Note: the PDK is modified. The flow below ran on ASAP7 with modified .lib files, in which the cells' delays, pin capacitances and power were randomly rescaled. The results are therefore not those of the original ASAP7. The other PDK files (.lef, .gds, wire RC) are unchanged.

==> src/rtl/queue_arbiter_pkg.sv <==
// Shared definitions for the queue arbiter: channel-index width helper and
// full-queue policy encodings.
package queue_arbiter_pkg;

  // Full-queue policy values for the DROP parameter.
  localparam int unsigned DropBackpressure = 0;
  localparam int unsigned DropDiscard      = 1;

  // Channel index width: clog2 of the channel count, never narrower than 1 bit.
  // Callers bind CHBITS = ch_bits(NCH).
  function automatic int unsigned ch_bits(input int unsigned nch);
    return (nch <= 2) ? 1 : $clog2(nch);
  endfunction

endpackage

==> src/rtl/rr_pick.sv <==
// Round-robin picker: first eligible channel searching upward from ptr + 1,
// wrapping modulo NCH. Purely combinational.
module rr_pick
  import queue_arbiter_pkg::*;
#(
  parameter  int unsigned NCH    = 4,
  localparam int unsigned CHBITS = ch_bits(NCH)
) (
  input  logic [NCH-1:0]    elig,
  input  logic [CHBITS-1:0] ptr,
  output logic              found,
  output logic [CHBITS-1:0] idx
);

  // Walk offsets 1..NCH from the pointer; the outer loop order sets priority.
  always_comb begin
    found = 1'b0;
    idx   = '0;
    for (int unsigned k = 1; k <= NCH; k++) begin
      for (int unsigned c = 0; c < NCH; c++) begin
        if (!found && elig[c] && (((32'(ptr) + k) % NCH) == c)) begin
          found = 1'b1;
          idx   = CHBITS'(c);
        end
      end
    end
  end

endmodule

==> src/rtl/queue_arbiter.sv <==
// Round-robin arbiter feeding a downstream queue. Tracks queue occupancy
// locally, and either backpressures or drops requests when the queue is full.
module queue_arbiter
  import queue_arbiter_pkg::*;
#(
  parameter  int unsigned NCH    = 4,
  parameter  int unsigned DBITS  = 8,
  parameter  int unsigned PTBITS = 8,
  parameter  int unsigned DROP   = DropBackpressure,
  localparam int unsigned CHBITS = ch_bits(NCH)
) (
  input  logic                    ck,
  input  logic                    rst_n,
  input  logic                    en,
  input  logic [NCH-1:0]          req,
  input  logic [NCH*DBITS-1:0]    data,
  output logic [NCH-1:0]          ack,
  output logic [CHBITS+DBITS-1:0] q_in,
  output logic                    q_ld,
  input  logic                    q_pp,
  input  logic                    q_em,
  output logic [PTBITS-1:0]       count,
  output logic                    full,
  output logic                    ovf,
  output logic [15:0]             drop_cnt,
  input  logic                    clr
);

  logic [NCH-1:0]          elig;
  logic                    found;
  logic [CHBITS-1:0]       pick;
  logic                    grant, stall, drop, load, pop, underflow;
  logic [DBITS-1:0]        sample;

  logic [NCH-1:0]          ack_q, ack_d;
  logic [CHBITS+DBITS-1:0] q_in_q, q_in_d;
  logic                    q_ld_q, q_ld_d;
  logic [PTBITS-1:0]       count_q, count_d;
  logic                    ovf_q, ovf_d;
  logic [15:0]             drop_cnt_q, drop_cnt_d;
  logic [CHBITS-1:0]       ptr_q, ptr_d;

  // A channel whose ack is already out is still holding req; skip it.
  assign elig = req & ~ack_q;

  rr_pick #(
    .NCH (NCH)
  ) u_rr_pick (
    .elig  (elig),
    .ptr   (ptr_q),
    .found (found),
    .idx   (pick)
  );

  assign full      = (count_q == {PTBITS{1'b1}});
  assign grant     = en && found;
  assign stall     = grant && full && (DROP == DropBackpressure);
  assign drop      = grant && full && (DROP == DropDiscard);
  assign load      = grant && !full;
  assign pop       = q_pp && !q_em;
  assign underflow = pop && (count_q == '0);

  // Mux out the selected channel's sample.
  always_comb begin
    sample = '0;
    for (int unsigned i = 0; i < NCH; i++) begin
      if (pick == CHBITS'(i)) sample = data[i*DBITS +: DBITS];
    end
  end

  // Next-state: grant/drop decode, occupancy accounting, sticky fault flags.
  always_comb begin
    ack_d      = '0;
    q_ld_d     = load;
    q_in_d     = q_in_q;
    ptr_d      = ptr_q;
    count_d    = count_q;
    ovf_d      = ovf_q;
    drop_cnt_d = drop_cnt_q;

    for (int unsigned i = 0; i < NCH; i++) begin
      ack_d[i] = (load || drop) && (pick == CHBITS'(i));
    end
    if (load || drop) ptr_d = pick;
    if (load) q_in_d = {pick, sample};

    // Reservation on load, release on a real pop; both together cancel.
    if (load && !pop) begin
      count_d = count_q + PTBITS'(1);
    end else if (pop && !load && (count_q != '0)) begin
      count_d = count_q - PTBITS'(1);
    end

    if (stall || drop || underflow) ovf_d = 1'b1;
    if (drop && (drop_cnt_q != 16'hFFFF)) drop_cnt_d = drop_cnt_q + 16'd1;

    if (clr) begin
      ovf_d      = 1'b0;
      drop_cnt_d = '0;
    end
  end

  // State registers; reset also discards any in-flight grant.
  always_ff @(posedge ck or negedge rst_n) begin
    if (!rst_n) begin
      ack_q      <= '0;
      q_in_q     <= '0;
      q_ld_q     <= 1'b0;
      count_q    <= '0;
      ovf_q      <= 1'b0;
      drop_cnt_q <= '0;
      ptr_q      <= CHBITS'(NCH - 1);
    end else begin
      ack_q      <= ack_d;
      q_in_q     <= q_in_d;
      q_ld_q     <= q_ld_d;
      count_q    <= count_d;
      ovf_q      <= ovf_d;
      drop_cnt_q <= drop_cnt_d;
      ptr_q      <= ptr_d;
    end
  end

  assign ack      = ack_q;
  assign q_in     = q_in_q;
  assign q_ld     = q_ld_q;
  assign count    = count_q;
  assign ovf      = ovf_q;
  assign drop_cnt = drop_cnt_q;

endmodule

==> config.mk <==
export PLATFORM = asap7
export DESIGN_NAME = queue_arbiter
export DESIGN_NICKNAME = d
export VERILOG_FILES = /design/src/rtl/queue_arbiter_pkg.sv /design/src/rtl/rr_pick.sv /design/src/rtl/queue_arbiter.sv
export SDC_FILE = /design/constraint.sdc
export NUM_CORES = 1
export LEC_CHECK = 0
export BUFFER_PORTS_ARGS = -buffer_cell BUFx2_ASAP7_75t_R
export CAP_MARGIN = 20
export CELL_PAD_IN_SITES_DETAIL_PLACEMENT = 1
export CELL_PAD_IN_SITES_GLOBAL_PLACEMENT = 1
export CORE_MARGIN = 1
export CORE_UTILIZATION = 40
export CORNER = TC
export CTS_CLUSTER_SIZE = 14
export DETAILED_ROUTE_END_ITERATION = 8
export PLACE_DENSITY_LB_ADDON = 0.1
export SLEW_MARGIN = 30
export SYNTH_ARGS = -nofsm -noshare
export SYNTH_HDL_FRONTEND = slang
export SYNTH_SLANG_ARGS = --single-unit
export TC_NLDM_LIB_FILES = /design/modified/asap7sc7p5t_AO_RVT_TT_nldm_211120.lib /design/modified/asap7sc7p5t_INVBUF_RVT_TT_nldm_220122.lib /design/modified/asap7sc7p5t_OA_RVT_TT_nldm_211120.lib /design/modified/asap7sc7p5t_SIMPLE_RVT_TT_nldm_211120.lib /design/modified/asap7sc7p5t_SEQ_RVT_TT_nldm_220123.lib
export TNS_END_PERCENT = 20
==> constraint.sdc <==
# times in ps, capacitances in fF
create_clock -name ck -period 940 [get_ports ck]
set_input_delay 47 -clock ck [delete_from_list [all_inputs] [get_ports ck]]
set_output_delay 47 -clock ck [all_outputs]
set_load 2 [all_outputs]
==> asap7_excerpts/config.mk <==
# From asap7/config.mk (excerpt)
# A value set with ?= is a default, which the design's own settings replace.
export DONT_USE_CELLS          = *x1p*_ASAP7* *xp*_ASAP7*
export DONT_USE_CELLS          += SDF* ICG*
export MIN_ROUTING_LAYER       ?= M2
export MIN_CLK_ROUTING_LAYER   ?= M4
export MAX_ROUTING_LAYER       ?= M7
==> asap7_excerpts/tech.lef <==
# From asap7/lef/asap7_tech_1x_201209.lef (excerpt)
LAYER M2
  TYPE ROUTING ;
  DIRECTION HORIZONTAL ;
  WIDTH 0.018 ;
  PITCH 0.045 0.036 ;
END M2
LAYER M3
  TYPE ROUTING ;
  DIRECTION VERTICAL ;
  PITCH 0.036 ;
  WIDTH 0.018 ;
END M3
LAYER M4
  TYPE ROUTING ;
  DIRECTION HORIZONTAL ;
  PITCH 0.048 ;
  WIDTH 0.024 ;
END M4
LAYER M5
  TYPE ROUTING ;
  DIRECTION VERTICAL ;
  PITCH 0.048 ;
  WIDTH 0.024 ;
END M5
LAYER M6
  TYPE ROUTING ;
  DIRECTION HORIZONTAL ;
  PITCH 0.064 ;
  WIDTH 0.032 ;
END M6
LAYER M7
  TYPE ROUTING ;
  DIRECTION VERTICAL ;
  PITCH 0.064 ;
  WIDTH 0.032 ;
  TYPE ROUTING ;
  DIRECTION VERTICAL ;
END M7
# From asap7/lef/asap7sc7p5t_28_R_1x_220121a.lef (excerpt)
SITE asap7sc7p5t
  CLASS CORE ;
  SIZE 0.054 BY 0.270 ;
END asap7sc7p5t
==> asap7_excerpts/setRC.tcl <==
# From asap7/setRC.tcl (excerpt)
# Resistance in kohm and capacitance in fF, per um of wire. Final timing uses extracted values instead.
set_layer_rc -layer M2 -resistance 4.62311E-02 -capacitance 1.84542E-01
set_layer_rc -layer M3 -resistance 3.63251E-02 -capacitance 1.53955E-01
set_layer_rc -layer M4 -resistance 2.03083E-02 -capacitance 1.89434E-01
set_layer_rc -layer M5 -resistance 1.93005E-02 -capacitance 1.71593E-01
set_layer_rc -layer M6 -resistance 1.18619E-02 -capacitance 1.76146E-01
set_layer_rc -layer M7 -resistance 1.25311E-02 -capacitance 1.47030E-01
set_wire_rc -signal -resistance 3.23151E-02 -capacitance 1.73323E-01
set_wire_rc -clock -resistance 5.13971E-02 -capacitance 1.44549E-01
==> asap7_excerpts/modified/cells.lib <==
/* modified .lib: these are not the original PDK's values */
/* An excerpt, not the whole library; the values are the modified ones that the flow read. Cells:
   for some kinds of gate, the type with the most total area after synthesis (run 1). Some cells of
   the worst setup path after synthesis (run 1) are included. Delay tables are given for some arcs
   of that path, cut to the rows and columns near its slews and loads. Of an arc's conditions, only
   those that set its delay on the path are kept. Further tables are examples, with their first few
   index points only. Units and nominal conditions, the same in each file, are given once. Other
   cells, attributes and tables are omitted. */
/* /design/modified/asap7sc7p5t_AO_RVT_TT_nldm_211120.lib (modified) */
library (asap7sc7p5t_AO_RVT_TT_nldm_211120) {
  delay_model : table_lookup;
  capacitive_load_unit (1,ff);
  leakage_power_unit : "1pW";
  time_unit : "1ps";
  voltage_unit : "1V";
  nom_voltage : 0.7;
  lu_table_template (delay_template_7x7_x1) {
    variable_1 : input_net_transition;
    variable_2 : total_output_net_capacitance;
  }
  power_lut_template (power_template_7x7_x1) {
    variable_1 : input_transition_time;
    variable_2 : total_output_net_capacitance;
  }
  cell (AO221x1_ASAP7_75t_R) {
    area : 0.1458;
    leakage_power () {
      value : 92.856;
    }
    pin (Y) {
      direction : output;
      function : "(A1 * A2) + (B1 * B2) + (C)";
      internal_power () {
        related_pin : "C";
        when : "(!A1 * !A2 * !B1 * !B2)";
        rise_power (power_template_7x7_x1) {
          index_1 ("5, 10, 20");
          index_2 ("0.72, 1.44");
          values ( \
            "0.104966, 0.109186", \
            "0.102444, 0.106483", \
            "0.0975384, 0.100406" \
          );
        }
      }
    }
    pin (A1) {
      direction : input;
      capacitance : 0.552135;
    }
    pin (A2) {
      direction : input;
      capacitance : 0.511999;
    }
    pin (B1) {
      direction : input;
      capacitance : 0.605868;
    }
    pin (B2) {
      direction : input;
      capacitance : 0.567396;
    }
    pin (C) {
      direction : input;
      capacitance : 0.56354;
    }
  }
  cell (AO22x1_ASAP7_75t_R) {
    area : 0.13122;
    pin (Y) {
      direction : output;
      function : "(A1 * A2) + (B1 * B2)";
      timing () {
        related_pin : "B1";
        timing_sense : positive_unate;
        timing_type : combinational;
        when : "(!A1 * A2 * B2)";
        cell_rise (delay_template_7x7_x1) {
          index_1 ("40, 80, 160");
          index_2 ("0.72, 1.44");
          values ( \
            "27.7759, 31.4985", \
            "33.3663, 37.1919", \
            "41.0482, 45.1176" \
          );
        }
      }
    }
    pin (A1) {
      direction : input;
      capacitance : 0.436745;
    }
    pin (A2) {
      direction : input;
      capacitance : 0.478034;
    }
    pin (B1) {
      direction : input;
      capacitance : 0.46441;
    }
    pin (B2) {
      direction : input;
      capacitance : 0.495427;
    }
  }
}
/* /design/modified/asap7sc7p5t_INVBUF_RVT_TT_nldm_220122.lib (modified) */
library (asap7sc7p5t_INVBUF_RVT_TT_nldm_211120) {
  lu_table_template (delay_template_7x7_x1) {
    variable_1 : input_net_transition;
    variable_2 : total_output_net_capacitance;
  }
  power_lut_template (power_template_7x7_x1) {
    variable_1 : input_transition_time;
    variable_2 : total_output_net_capacitance;
  }
  cell (BUFx2_ASAP7_75t_R) {
    area : 0.0729;
    leakage_power () {
      value : 143.247;
    }
    pin (Y) {
      direction : output;
      function : "A";
      timing () {
        related_pin : "A";
        timing_sense : positive_unate;
        timing_type : combinational;
        cell_rise (delay_template_7x7_x1) {
          index_1 ("5, 10");
          index_2 ("1.44, 2.88, 5.76");
          values ( \
            "14.7396, 17.6254, 22.8257", \
            "16.2869, 19.112, 24.4076" \
          );
        }
      }
      internal_power () {
        related_pin : "A";
        rise_power (power_template_7x7_x1) {
          index_1 ("5, 10");
          index_2 ("1.44, 2.88");
          values ( \
            "0.34411, 0.360566", \
            "0.336893, 0.351983" \
          );
        }
      }
    }
    pin (A) {
      direction : input;
      capacitance : 0.470166;
    }
  }
  cell (INVx1_ASAP7_75t_R) {
    area : 0.04374;
    leakage_power () {
      value : 60.3674;
    }
    pin (Y) {
      direction : output;
      function : "!A";
    }
    pin (A) {
      direction : input;
      capacitance : 0.694319;
    }
  }
  cell (INVx3_ASAP7_75t_R) {
    area : 0.0729;
    pin (Y) {
      direction : output;
      function : "!A";
      timing () {
        related_pin : "A";
        timing_sense : negative_unate;
        timing_type : combinational;
        cell_rise (delay_template_7x7_x1) {
          index_1 ("20, 40");
          index_2 ("2.88, 5.76");
          values ( \
            "11.478, 15.5527", \
            "15.5451, 21.116" \
          );
        }
      }
    }
    pin (A) {
      direction : input;
      capacitance : 1.97888;
    }
  }
}
/* /design/modified/asap7sc7p5t_OA_RVT_TT_nldm_211120.lib (modified) */
library (asap7sc7p5t_OA_RVT_TT_nldm_211120) {
  lu_table_template (delay_template_7x7_x1) {
    variable_1 : input_net_transition;
    variable_2 : total_output_net_capacitance;
  }
  cell (OA22x2_ASAP7_75t_R) {
    area : 0.1458;
    leakage_power () {
      value : 249.991;
    }
    pin (Y) {
      direction : output;
      function : "(A1 * B1) + (A1 * B2) + (A2 * B1) + (A2 * B2)";
    }
    pin (A1) {
      direction : input;
      capacitance : 0.601959;
    }
    pin (A2) {
      direction : input;
      capacitance : 0.644449;
    }
    pin (B1) {
      direction : input;
      capacitance : 0.550167;
    }
    pin (B2) {
      direction : input;
      capacitance : 0.610125;
    }
  }
  cell (OAI21x1_ASAP7_75t_R) {
    area : 0.11664;
    pin (Y) {
      direction : output;
      function : "(!A1 * !A2) + (!B)";
      timing () {
        related_pin : "B";
        timing_sense : negative_unate;
        timing_type : combinational;
        when : "(!A1 * A2)";
        cell_fall (delay_template_7x7_x1) {
          index_1 ("5, 10, 20");
          index_2 ("2.88, 5.76");
          values ( \
            "11.0746, 17.3398", \
            "12.2374, 18.5622", \
            "14.7235, 20.9499" \
          );
        }
      }
    }
    pin (A1) {
      direction : input;
      capacitance : 1.22364;
    }
    pin (A2) {
      direction : input;
      capacitance : 1.04775;
    }
    pin (B) {
      direction : input;
      capacitance : 1.37576;
    }
  }
}
/* /design/modified/asap7sc7p5t_SIMPLE_RVT_TT_nldm_211120.lib (modified) */
library (asap7sc7p5t_SIMPLE_RVT_TT_nldm_211120) {
  lu_table_template (delay_template_7x7_x1) {
    variable_1 : input_net_transition;
    variable_2 : total_output_net_capacitance;
  }
  cell (AND3x1_ASAP7_75t_R) {
    area : 0.08748;
    leakage_power () {
      value : 122.927;
    }
    pin (Y) {
      direction : output;
      function : "(A * B * C)";
      timing () {
        related_pin : "C";
        timing_sense : positive_unate;
        timing_type : combinational;
        cell_rise (delay_template_7x7_x1) {
          index_1 ("40, 80, 160");
          index_2 ("1.44, 2.88");
          values ( \
            "32.1066, 38.518", \
            "36.5408, 43.0715", \
            "42.9108, 49.612" \
          );
        }
      }
    }
    pin (A) {
      direction : input;
      capacitance : 0.448214;
    }
    pin (B) {
      direction : input;
      capacitance : 0.420291;
    }
    pin (C) {
      direction : input;
      capacitance : 0.41974;
    }
  }
  cell (FAx1_ASAP7_75t_R) {
    area : 0.20412;
    leakage_power () {
      value : 188.848;
    }
    pin (CON) {
      direction : output;
      function : "(!A * !B) + (!A * !CI) + (!B * !CI)";
      timing () {
        related_pin : "CI";
        timing_sense : negative_unate;
        timing_type : combinational;
        when : "(!A * B)";
        cell_rise (delay_template_7x7_x1) {
          index_1 ("5, 10, 20, 40");
          index_2 ("1.44, 2.88, 5.76, 11.52");
          values ( \
            "26.3075, 38.6423, 63.0755, 111.772", \
            "27.9478, 40.2927, 64.9552, 113.675", \
            "31.3014, 43.6295, 68.2484, 116.95", \
            "38.4306, 50.7645, 75.2279, 124.009" \
          );
        }
      }
    }
    pin (SN) {
      direction : output;
      function : "(A * B * !CI) + (A * !B * CI) + (!A * B * CI) + (!A * !B * !CI)";
    }
    pin (A) {
      direction : input;
      capacitance : 1.91831;
    }
    pin (B) {
      direction : input;
      capacitance : 2.09655;
    }
    pin (CI) {
      direction : input;
      capacitance : 1.56918;
    }
  }
  cell (NAND2x1_ASAP7_75t_R) {
    area : 0.08748;
    leakage_power () {
      value : 99.4467;
    }
    pin (Y) {
      direction : output;
      function : "(!A) + (!B)";
      timing () {
        related_pin : "A";
        timing_sense : negative_unate;
        timing_type : combinational;
        cell_rise (delay_template_7x7_x1) {
          index_1 ("5, 10, 20");
          index_2 ("0.72, 1.44, 2.88");
          values ( \
            "10.2733, 13.2079, 18.9316", \
            "11.9716, 15.0025, 20.707", \
            "15.5932, 18.567, 24.3422" \
          );
        }
      }
    }
    pin (A) {
      direction : input;
      capacitance : 1.109;
    }
    pin (B) {
      direction : input;
      capacitance : 1.10917;
    }
  }
  cell (NOR2x1_ASAP7_75t_R) {
    area : 0.08748;
    leakage_power () {
      value : 70.574;
    }
    pin (Y) {
      direction : output;
      function : "(!A * !B)";
      timing () {
        related_pin : "A";
        timing_sense : negative_unate;
        timing_type : combinational;
        cell_rise (delay_template_7x7_x1) {
          index_1 ("5, 10, 20");
          index_2 ("0.72, 1.44");
          values ( \
            "6.7422, 8.78036", \
            "7.83449, 9.88874", \
            "9.56874, 11.8546" \
          );
        }
      }
    }
    pin (A) {
      direction : input;
      capacitance : 1.01137;
    }
    pin (B) {
      direction : input;
      capacitance : 1.02735;
    }
  }
  cell (OR4x1_ASAP7_75t_R) {
    area : 0.10206;
    leakage_power () {
      value : 63.0671;
    }
    pin (Y) {
      direction : output;
      function : "(A) + (B) + (C) + (D)";
      timing () {
        related_pin : "A";
        timing_sense : positive_unate;
        timing_type : combinational;
        cell_rise (delay_template_7x7_x1) {
          index_1 ("5, 10");
          index_2 ("0.72, 1.44, 2.88");
          values ( \
            "9.85244, 12.0904, 16.3412", \
            "11.0897, 13.3171, 17.5718" \
          );
        }
      }
    }
    pin (A) {
      direction : input;
      capacitance : 0.524634;
    }
    pin (B) {
      direction : input;
      capacitance : 0.485632;
    }
    pin (C) {
      direction : input;
      capacitance : 0.482044;
    }
    pin (D) {
      direction : input;
      capacitance : 0.499164;
    }
  }
  cell (TIEHIx1_ASAP7_75t_R) {
    area : 0.04374;
    leakage_power () {
      value : 1.03466;
    }
    pin (H) {
      direction : output;
      function : "1";
    }
  }
  cell (XNOR2x1_ASAP7_75t_R) {
    area : 0.17496;
    leakage_power () {
      value : 353.169;
    }
    pin (Y) {
      direction : output;
      function : "(A * B) + (!A * !B)";
      timing () {
        related_pin : "B";
        timing_sense : positive_unate;
        timing_type : combinational;
        when : "A";
        cell_rise (delay_template_7x7_x1) {
          index_1 ("10, 20, 40");
          index_2 ("0.72, 1.44, 2.88");
          values ( \
            "22.9723, 25.2997, 29.2768", \
            "25.5683, 27.8404, 31.8294", \
            "29.749, 32.1208, 36.2327" \
          );
        }
      }
    }
    pin (A) {
      direction : input;
      capacitance : 1.65632;
    }
    pin (B) {
      direction : input;
      capacitance : 1.65282;
    }
  }
}
/* /design/modified/asap7sc7p5t_SEQ_RVT_TT_nldm_220123.lib (modified) */
library (asap7sc7p5t_SEQ_RVT_TT_nldm_220123) {
  lu_table_template (delay_template_7x7) {
    variable_1 : input_net_transition;
    variable_2 : total_output_net_capacitance;
  }
  power_lut_template (passive_power_template_7x1) {
    variable_1 : input_transition_time;
  }
  cell (DFFASRHQNx1_ASAP7_75t_R) {
    area : 0.37908;
    leakage_power () {
      value : 352.037;
    }
    pin (QN) {
      direction : output;
      function : "IQN";
      timing () {
        related_pin : "CLK";
        timing_sense : non_unate;
        timing_type : rising_edge;
        cell_rise (delay_template_7x7) {
          index_1 ("5, 10");
          index_2 ("2.88, 5.76, 11.52");
          values ( \
            "61.7515, 75.1533, 98.2176", \
            "63.3939, 76.7965, 99.8611" \
          );
        }
      }
    }
    pin (CLK) {
      direction : input;
      capacitance : 0.444383;
      internal_power () {
        when : "(!D * !RESETN * !SETN * !QN)";
        rise_power (passive_power_template_7x1) {
          index_1 ("5, 10, 20");
          values ( \
            "0.437903, 0.433137, 0.425134" \
          );
        }
      }
    }
    pin (D) {
      direction : input;
      capacitance : 0.539212;
    }
    pin (RESETN) {
      direction : input;
      capacitance : 0.710198;
    }
    pin (SETN) {
      direction : input;
      capacitance : 1.03627;
    }
    ff (IQN,IQNN) {
      clear : "!SETN";
      clocked_on : "CLK";
      next_state : "!D";
      preset : "!RESETN";
    }
  }
}
The following results are with the modified .lib, not the original.
## Cells and area after synthesis (run 1), for the excerpt's cell types

Instances and area:

| cell | number | area of all instances (sq um) |
|---|---|---|
| DFFASRHQNx1 | 26 | 9.856 |
| AO221x1 | 10 | 1.458 |
| BUFx2 | 19 | 1.385 |
| INVx1 | 29 | 1.268 |
| OA22x2 | 8 | 1.166 |
| AND3x1 | 12 | 1.050 |
| XNOR2x1 | 6 | 1.050 |
| AO22x1 | 5 | 0.656 |
| NAND2x1 | 7 | 0.612 |
| NOR2x1 | 5 | 0.437 |
| OR4x1 | 4 | 0.408 |
| FAx1 | 1 | 0.204 |
| OAI21x1 | 1 | 0.117 |
| INVx3 | 1 | 0.073 |
| TIEHIx1 | 1 | 0.044 |
| types not in the excerpt (19) | 50 | 5.176 |
| all cells | 185 | 24.961 |

## Slew, load and delay along the worst setup path after synthesis (run 1)

No wires, ideal clock.

| start of the path | value |
|---|---|
| kind | register to register |
| launch clock arrival | 0.0 ps |

Arcs:

| cell | pins | edges | input slew (ps) | load capacitance (fF) | cell delay (ps) | output arrival (ps) |
|---|---|---|---|---|---|---|
| DFFASRHQNx1 | CLK->QN | rise->rise | 0.0 | 3.39 | 62.5 | 62.5 |
| AO22x1 | B1->Y | rise->rise | 41.4 | 0.60 | 27.4 | 89.9 |
| OA21x2 | A1->Y | rise->rise | 12.3 | 3.42 | 21.4 | 111.3 |
| OAI21x1 | B->Y | rise->fall | 15.6 | 4.95 | 18.2 | 129.4 |
| INVx3 | A->Y | fall->rise | 27.4 | 4.63 | 15.8 | 145.2 |
| AND2x4 | A->Y | rise->rise | 18.5 | 5.09 | 24.5 | 169.7 |
| INVx4 | A->Y | rise->fall | 16.6 | 6.71 | 11.7 | 181.3 |
| FAx1 | CI->CON | fall->rise | 13.6 | 2.95 | 42.1 | 223.4 |
| AND3x1 | C->Y | rise->rise | 77.3 | 1.54 | 36.7 | 260.1 |
| AND4x1 | D->Y | rise->rise | 20.3 | 0.60 | 30.8 | 290.9 |
| OA21x2 | A1->Y | rise->rise | 14.1 | 1.64 | 18.5 | 309.4 |
| XNOR2x1 | B->Y | rise->rise | 10.2 | 0.54 | 22.4 | 331.9 |

| at the end point | value |
|---|---|
| data arrival time | 331.9 ps |
| data required time | 913.9 ps |
| slack | 582.0 ps |

The following results are with the modified .lib, not the original.
==> impl_metrics.ini, run 1 <==
[status]
outcome = completed

[die]
initial_core_util = 0.422
core_region_area_sq_um = 59.2
boundaryPins = 83
die_extent_in_y_um = 9.90
die-area_sq_um = 98.0
floorplan.die.width_um = 9.90
number_of_placement_rows = 28

[drt]
top_layer = M5
routed_via_density = 5.99
drtPass1Iterations = 3
detail_route.wirelength.m2_um = 219
wl_m3_um = 256
drtAntennaViolNets = 0
routed_wirelength_um = 583
drtIter0Drc = 42
m4_length_um = 67
route.detailed.drc = 0
routed_wire_length_per_instance_um = 1.76
routed-via-count = 1984

[clocking]
clock_sinks = 26
clock_latency_ps = 42
cts-hold-fix-buffers = 0
cts_made_buffers = 3
clock_tree.htree_level_count = 1
clkTransAtPathRegs_ps = 38
cts_tree = built
post-cts-setup-buffers = 0
cts_repair_resize_count = 0
clock_tree.buffer_depth = 2
cts-root-buf = BUFx2

[grt]
vias_in_the_first_global_route = 1936
grt_first_pass_wirelength_um = 928
grt_start_max_net_pins = 27
grt_use_total = 0.0727
grt-ovfl-total = 0

[layout]
multi_input_combinational_cell_area_sq_um = 12.1
drive_gt1_frac = 0.385
ff_latch_area_sq_um = 9.86
mostFrequentLayoutCell = BUFx2
nets = 319
area.growth.synth_to_final_pct = 28.0
layout.cells.most_common_list = 69 x BUFx2, 29 x INVx1, 26 x DFFASRHQNx1, 26 x TIEHIx1, 16 x TIELOx1
antenna_cells = 0
nFillCells = 461

[logic_synthesis]
yosys_warnings = 1
synth.yosys.seq_area_share = 0.395
synth_cell_type_count = 34
netlist_top_cells_area = DFFASRHQNx1 39%, AO221x1 5.8%, BUFx2 5.5%, INVx1 5.1%, OA22x2 4.7%
synth_cells = 185
synthDominantAreaCellType = DFFASRHQNx1
post_synth.cell_area_avg_sq_um = 0.135
yosys_register_bits = 26
synth_area_sq_um = 25.0
yosys.area.top_type_share = 0.395

[pwr]
power_per_standard_cell_area_nw_per_um2 = 7910
vdd_ir_drop_max_mv = 1.24
static-leakage-power_nw = 22.4

[sta]
setup_repair_after_global_routing_missed_its_margin = no
report.final.slew_viol_count = 0
post-route-period-util = 0.447
timing.max_slew.rel_slack = 0.571
final.min_clock_period_ps = 421
fin_worst_skew_ps = 4.34
timing.setup.tns_ps = 0
timing.hold.ws_ps = 9.88
setup_violations_final = 0
achievable-frequency_mhz = 2380
worst_tran_pin_value_ps = 137
timing_hold_violations_final = 0

[setup_path]
critPathCaptureType = flop
critPathRequiredTime_ps = 965
cp_data_arrival_time_ps = 445
setup.worst_path.start_class = flop
critical_path_class = reg2reg
cp_max_fo = 17

[min_path]
hp-class = in2async

[placement]
port_buffers = 66
gpl.final_weighted_congestion = 0.530
dp.final_hpwl_um = 469

[flow_run]
cap_viol_max_count = 0
## worst paths after layout
path	startpoint	endpoint	slack (ps)	depth (start not counted)
worst min register to register	count[7]$_DFFE_PN0P_	count[7]$_DFFE_PN0P_	57	1
min in group ck	clr	ovf$_DFFE_PN0P_	11	3
worst max-delay path	ack[2]$_DFF_PN0_	count[6]$_DFFE_PN0P_	519	11
worst max register to register	ack[2]$_DFF_PN0_	count[6]$_DFFE_PN0P_	519	11
worst min-delay path	rst_n	count[0]$_DFFE_PN0P_	10	1
max in group asynchronous	rst_n	ptr_q[0]$_DFFE_PN1P_	875	1
## worst max-delay path: stages, from the launching register on
cell and delay, ps:
DFFASRHQNx1 74, AO22x1 29, OA21x2 23, OAI21x1 34, INVx3 37, AND2x4 30
INVx4 12, FAx1 48, AND3x1 39, AND4x1 32, OA21x2 19, XNOR2x1 23
## registers in the layout, summed over array words and instances (netlist names)
register / flops
q_ld: 1
ack: 4
ptr_q: 2
q_in: 10
count: 8
ovf: 1
## logic make-up after synthesis
logic type / after synthesis / share of synthesized area
compound gates: 48 / 0.241
xor+xnor: 7 / 0.0485
fa+ha+maj: 1 / 0.00818
buf+inv: 51 / 0.119
flops: 26 / 0.395
other cells: 2 / 0.00350
simple gates: 50 / 0.185
## layout make-up
type | count | share of cell area
clock buffers | 4 | 0.0105
inverters | 31 | 0.0447
multi-input cells | 106 | 0.377
flip-flops and latches | 26 | 0.308
well taps | 56 | 0.0511
tie cells | 42 | 0.0575
repair buffers | 66 | 0.151
## metal layers
| layer | vias to the layer above | track usage |
|---|---|---|
| M1 | 753 | - |
| M2 | 1050 | 0.156 |
| M3 | 137 | 0.135 |
| M4 | 44 | 0.0351 |
| M5 | 0 | 0.0323 |
| M6 | 0 | 0 |
| M7 | - | 0 |
## synthesized netlist by cell type (all sizes together)
library cell and number:
OAI21 1, AOI21 4, OR5 2, NOR2 5, AND4 3, AO21 7
BUF 20, AND3 12, NAND2 7, AND2 11, FA 1, DFFASRHQN 26
TIELO 1, AO221 10, TIEHI 1, OA21 8, AO22 6, OAI22 1
AOI221 1, OR3 1, OR2 4, AO32 1, OA211 1, AND5 1
OA22 8, OR4 4, XNOR2 7, INV 31
## power by group
part	internal, mW	switching [mW]
combinational	0.0800	0.0552
sequential	0.0849	0.0126
clock	0.0104	0.00955
total	0.175	0.0774
## stage by stage
stage,utilization,setup WS (ps),area (sq um),total power [mW],cells
after CTS,0.540,519,32.0,0.254,331
after global routing,0.540,502,32.0,0.261,331
after global placement,0.534,528,31.6,0.235,327
final,0.540,519,32.0,0.253,331
after floorplan,-,582,26.7,0.202,225
after detailed placement,0.534,521,31.6,0.235,327
No activity file was read; power rests on OpenSTA's default activity.
==> run 2, diff against run 1 <==
CORE_UTILIZATION = 37   (was 40)
clock period = 390 ps   (was 940 ps; I/O delays follow)
The following results are with the modified .lib, not the original.
==> run 2 against run 1 <==
Critical path depth stayed put. Clock-buffer cell count stayed put. Global-route usage is 0.30 points lower. First-iteration DRC count is 19% higher. Design area is 3.1% higher. Sequential power is 140% higher. Clock skew is 0.13 ps higher. Total power is 150% higher. Worst setup slack worse by 490 ps. Cell count is 4.5% higher. Clock power is 140% higher. Core utilization is 4.1 points lower.
==> impl_metrics.ini, run 2 (synthesis gave the netlist of run 1 again) <==
[sta]
report.final.slew_viol_count = 0
achievable-frequency_mhz = 2770
timing_hold_violations_final = 0
setup_violations_final = 0
post-route-period-util = 0.925
fin_worst_skew_ps = 4.46
timing.max_slew.rel_slack = 0.747
timing.hold.ws_ps = 4.89
setup_repair_after_global_routing_missed_its_margin = no
timing.setup.tns_ps = 0
final.min_clock_period_ps = 361
worst_tran_pin_value_ps = 80.9

[layout]
nets = 330
mostFrequentLayoutCell = BUFx2
area.growth.synth_to_final_pct = 32.0
nFillCells = 505
design_area_sq_um = 33.0
drive_gt1_frac = 0.409
antenna_cells = 0
postLayoutCoreUtil = 0.499
layout.cells.most_common_list = 75 x BUFx2, 29 x INVx1, 26 x DFFASRHQNx1, 26 x TIEHIx1, 16 x TIELOx1
largest_register_ff_count = 10

[clocking]
clock_latency_ps = 42
cts_made_buffers = 3
post-cts-setup-buffers = 0
cts_repair_resize_count = 0
clkTransAtPathRegs_ps = 38
clock_sinks = 26
cts_tree = built
clock_tree.buffer_depth = 2
clock_tree.htree_level_count = 1
cts-root-buf = BUFx2

[pwr]
power_per_standard_cell_area_nw_per_um2 = 19000
static-leakage-power_nw = 23.4
vdd_ir_drop_max_mv = 3.45
overall_power_of_the_completed_layout_mw = 0.625

[drt]
routed_wire_length_per_instance_um = 1.68
routed_via_density = 5.76
route.detailed.drc = 0
drtAntennaViolNets = 0
routed_wirelength_um = 583
routed-via-count = 1992
drtPass1Iterations = 4
drtIter0Drc = 50

[die]
number_of_placement_rows = 30
initial_core_util = 0.378
die_extent_in_y_um = 10.2
boundaryPins = 83
die-area_sq_um = 104
floorplan.die.width_um = 10.2
core_region_area_sq_um = 66.0

[setup_path]
setup.worst_path.start_class = flop
crit_path_frequent_cell = OA21x2
slowest_stage = DFFASRHQNx1
critical_path_class = reg2reg
critPathCaptureType = flop
cp_data_arrival_time_ps = 386
cp_max_fo = 7
critPathRequiredTime_ps = 415
critPathMaxStageDelay_ps = 77
critical_path.cell_chain = AO22x1 -> OA21x2 -> OAI21x1 -> INVx3 -> AND2x4 -> INVx4 -> FAx1 -> AND3x1 -> AND4x1 -> OA21x2 -> XNOR2x1

[grt]
grt-ovfl-total = 0
grt_start_max_net_pins = 17
grt_first_pass_wirelength_um = 931
grt_use_total = 0.0697
vias_in_the_first_global_route = 2016

[status]
outcome = completed

[flow_run]
cap_viol_max_count = 0

[placement]
gpl.final_weighted_congestion = 0.555
dp.final_hpwl_um = 462
port_buffers = 66
place_area_sq_um = 32.2

[min_path]
hp-class = in2reg
[run 2: changes by cell type in the layout (fill, tap and decap cells not counted)]
cell / change
BUFx2: +6
BUFx3: +5
[run 2: timing repair]
action                                 CTS  global route
setup endpoints to repair                0             0
hold buffers                             6             0
endpoints found under the hold margin   27             0
[run 2: metal layers]
layer  part of all wire  vias to the layer above  wire length [um]  track usage
M7                    0                        -                 0            0
M6                    0                        0                 0            0
M5                0.062                        0                36       0.0217
M4                 0.13                       36                74       0.0409
M3                 0.41                      119               241        0.123
M2                 0.40                     1062               231        0.160
M1                    -                      775                 -            -
[run 2: worst paths after layout]
kind / start / to / cells past startpoint / slack (ps)
max: ack[2]$_DFF_PN0_ / count[6]$_DFFE_PN0P_ / 11 / 29
max reg2reg: ack[2]$_DFF_PN0_ / count[6]$_DFFE_PN0P_ / 11 / 29
min in group asynchronous: rst_n / ovf$_DFFE_PN0P_ / 4 / 13
min: data[1] / q_in[1]$_DFFE_PN0P_ / 3 / 5
min reg2reg: count[7]$_DFFE_PN0P_ / count[7]$_DFFE_PN0P_ / 1 / 56
max in group asynchronous: rst_n / q_in[1]$_DFFE_PN0P_ / 5 / 316
[run 2: per-stage QoR]
stage	instances	setup slack, ps
floorplan	225	32.0
global placement	336	38.1
detailed placement	336	33.5
CTS	346	29.1
global route	346	16.5
finish	346	29.1
[run 2: layout make-up]
| class | count | area (sq um) | share of cell area |
|---|---|---|---|
| Clock buffer | 4 | 0.335 | 0.0102 |
| Sequential cell | 26 | 9.86 | 0.299 |
| Inverter | 31 | 1.43 | 0.0434 |
| Tap cell | 60 | 1.75 | 0.0531 |
| Multi-Input combinational cell | 106 | 12.1 | 0.366 |
| Tie cell | 42 | 1.84 | 0.0558 |
| Timing Repair Buffer | 77 | 5.69 | 0.173 |
[run 2: power breakdown]
part | switching, mW | internal [mW] | leakage (nW) | total, mW
Sequential | 0.0256 | 0.204 | 5.61 | 0.230
Combinational | 0.139 | 0.208 | 17.4 | 0.347
Clock | 0.0233 | 0.0251 | 0.358 | 0.0484
[run 2: critical path, delay by kind of cell (launching register included)]
family / cells / cell delay [ps]
buffers and inverters: 2 / 21
flip-flops: 1 / 77
adder cells (fa/ha/maj): 1 / 45
AND/OR/NAND/NOR: 3 / 92
XOR/XNOR: 1 / 23
AO/OA/AOI/OAI: 4 / 83
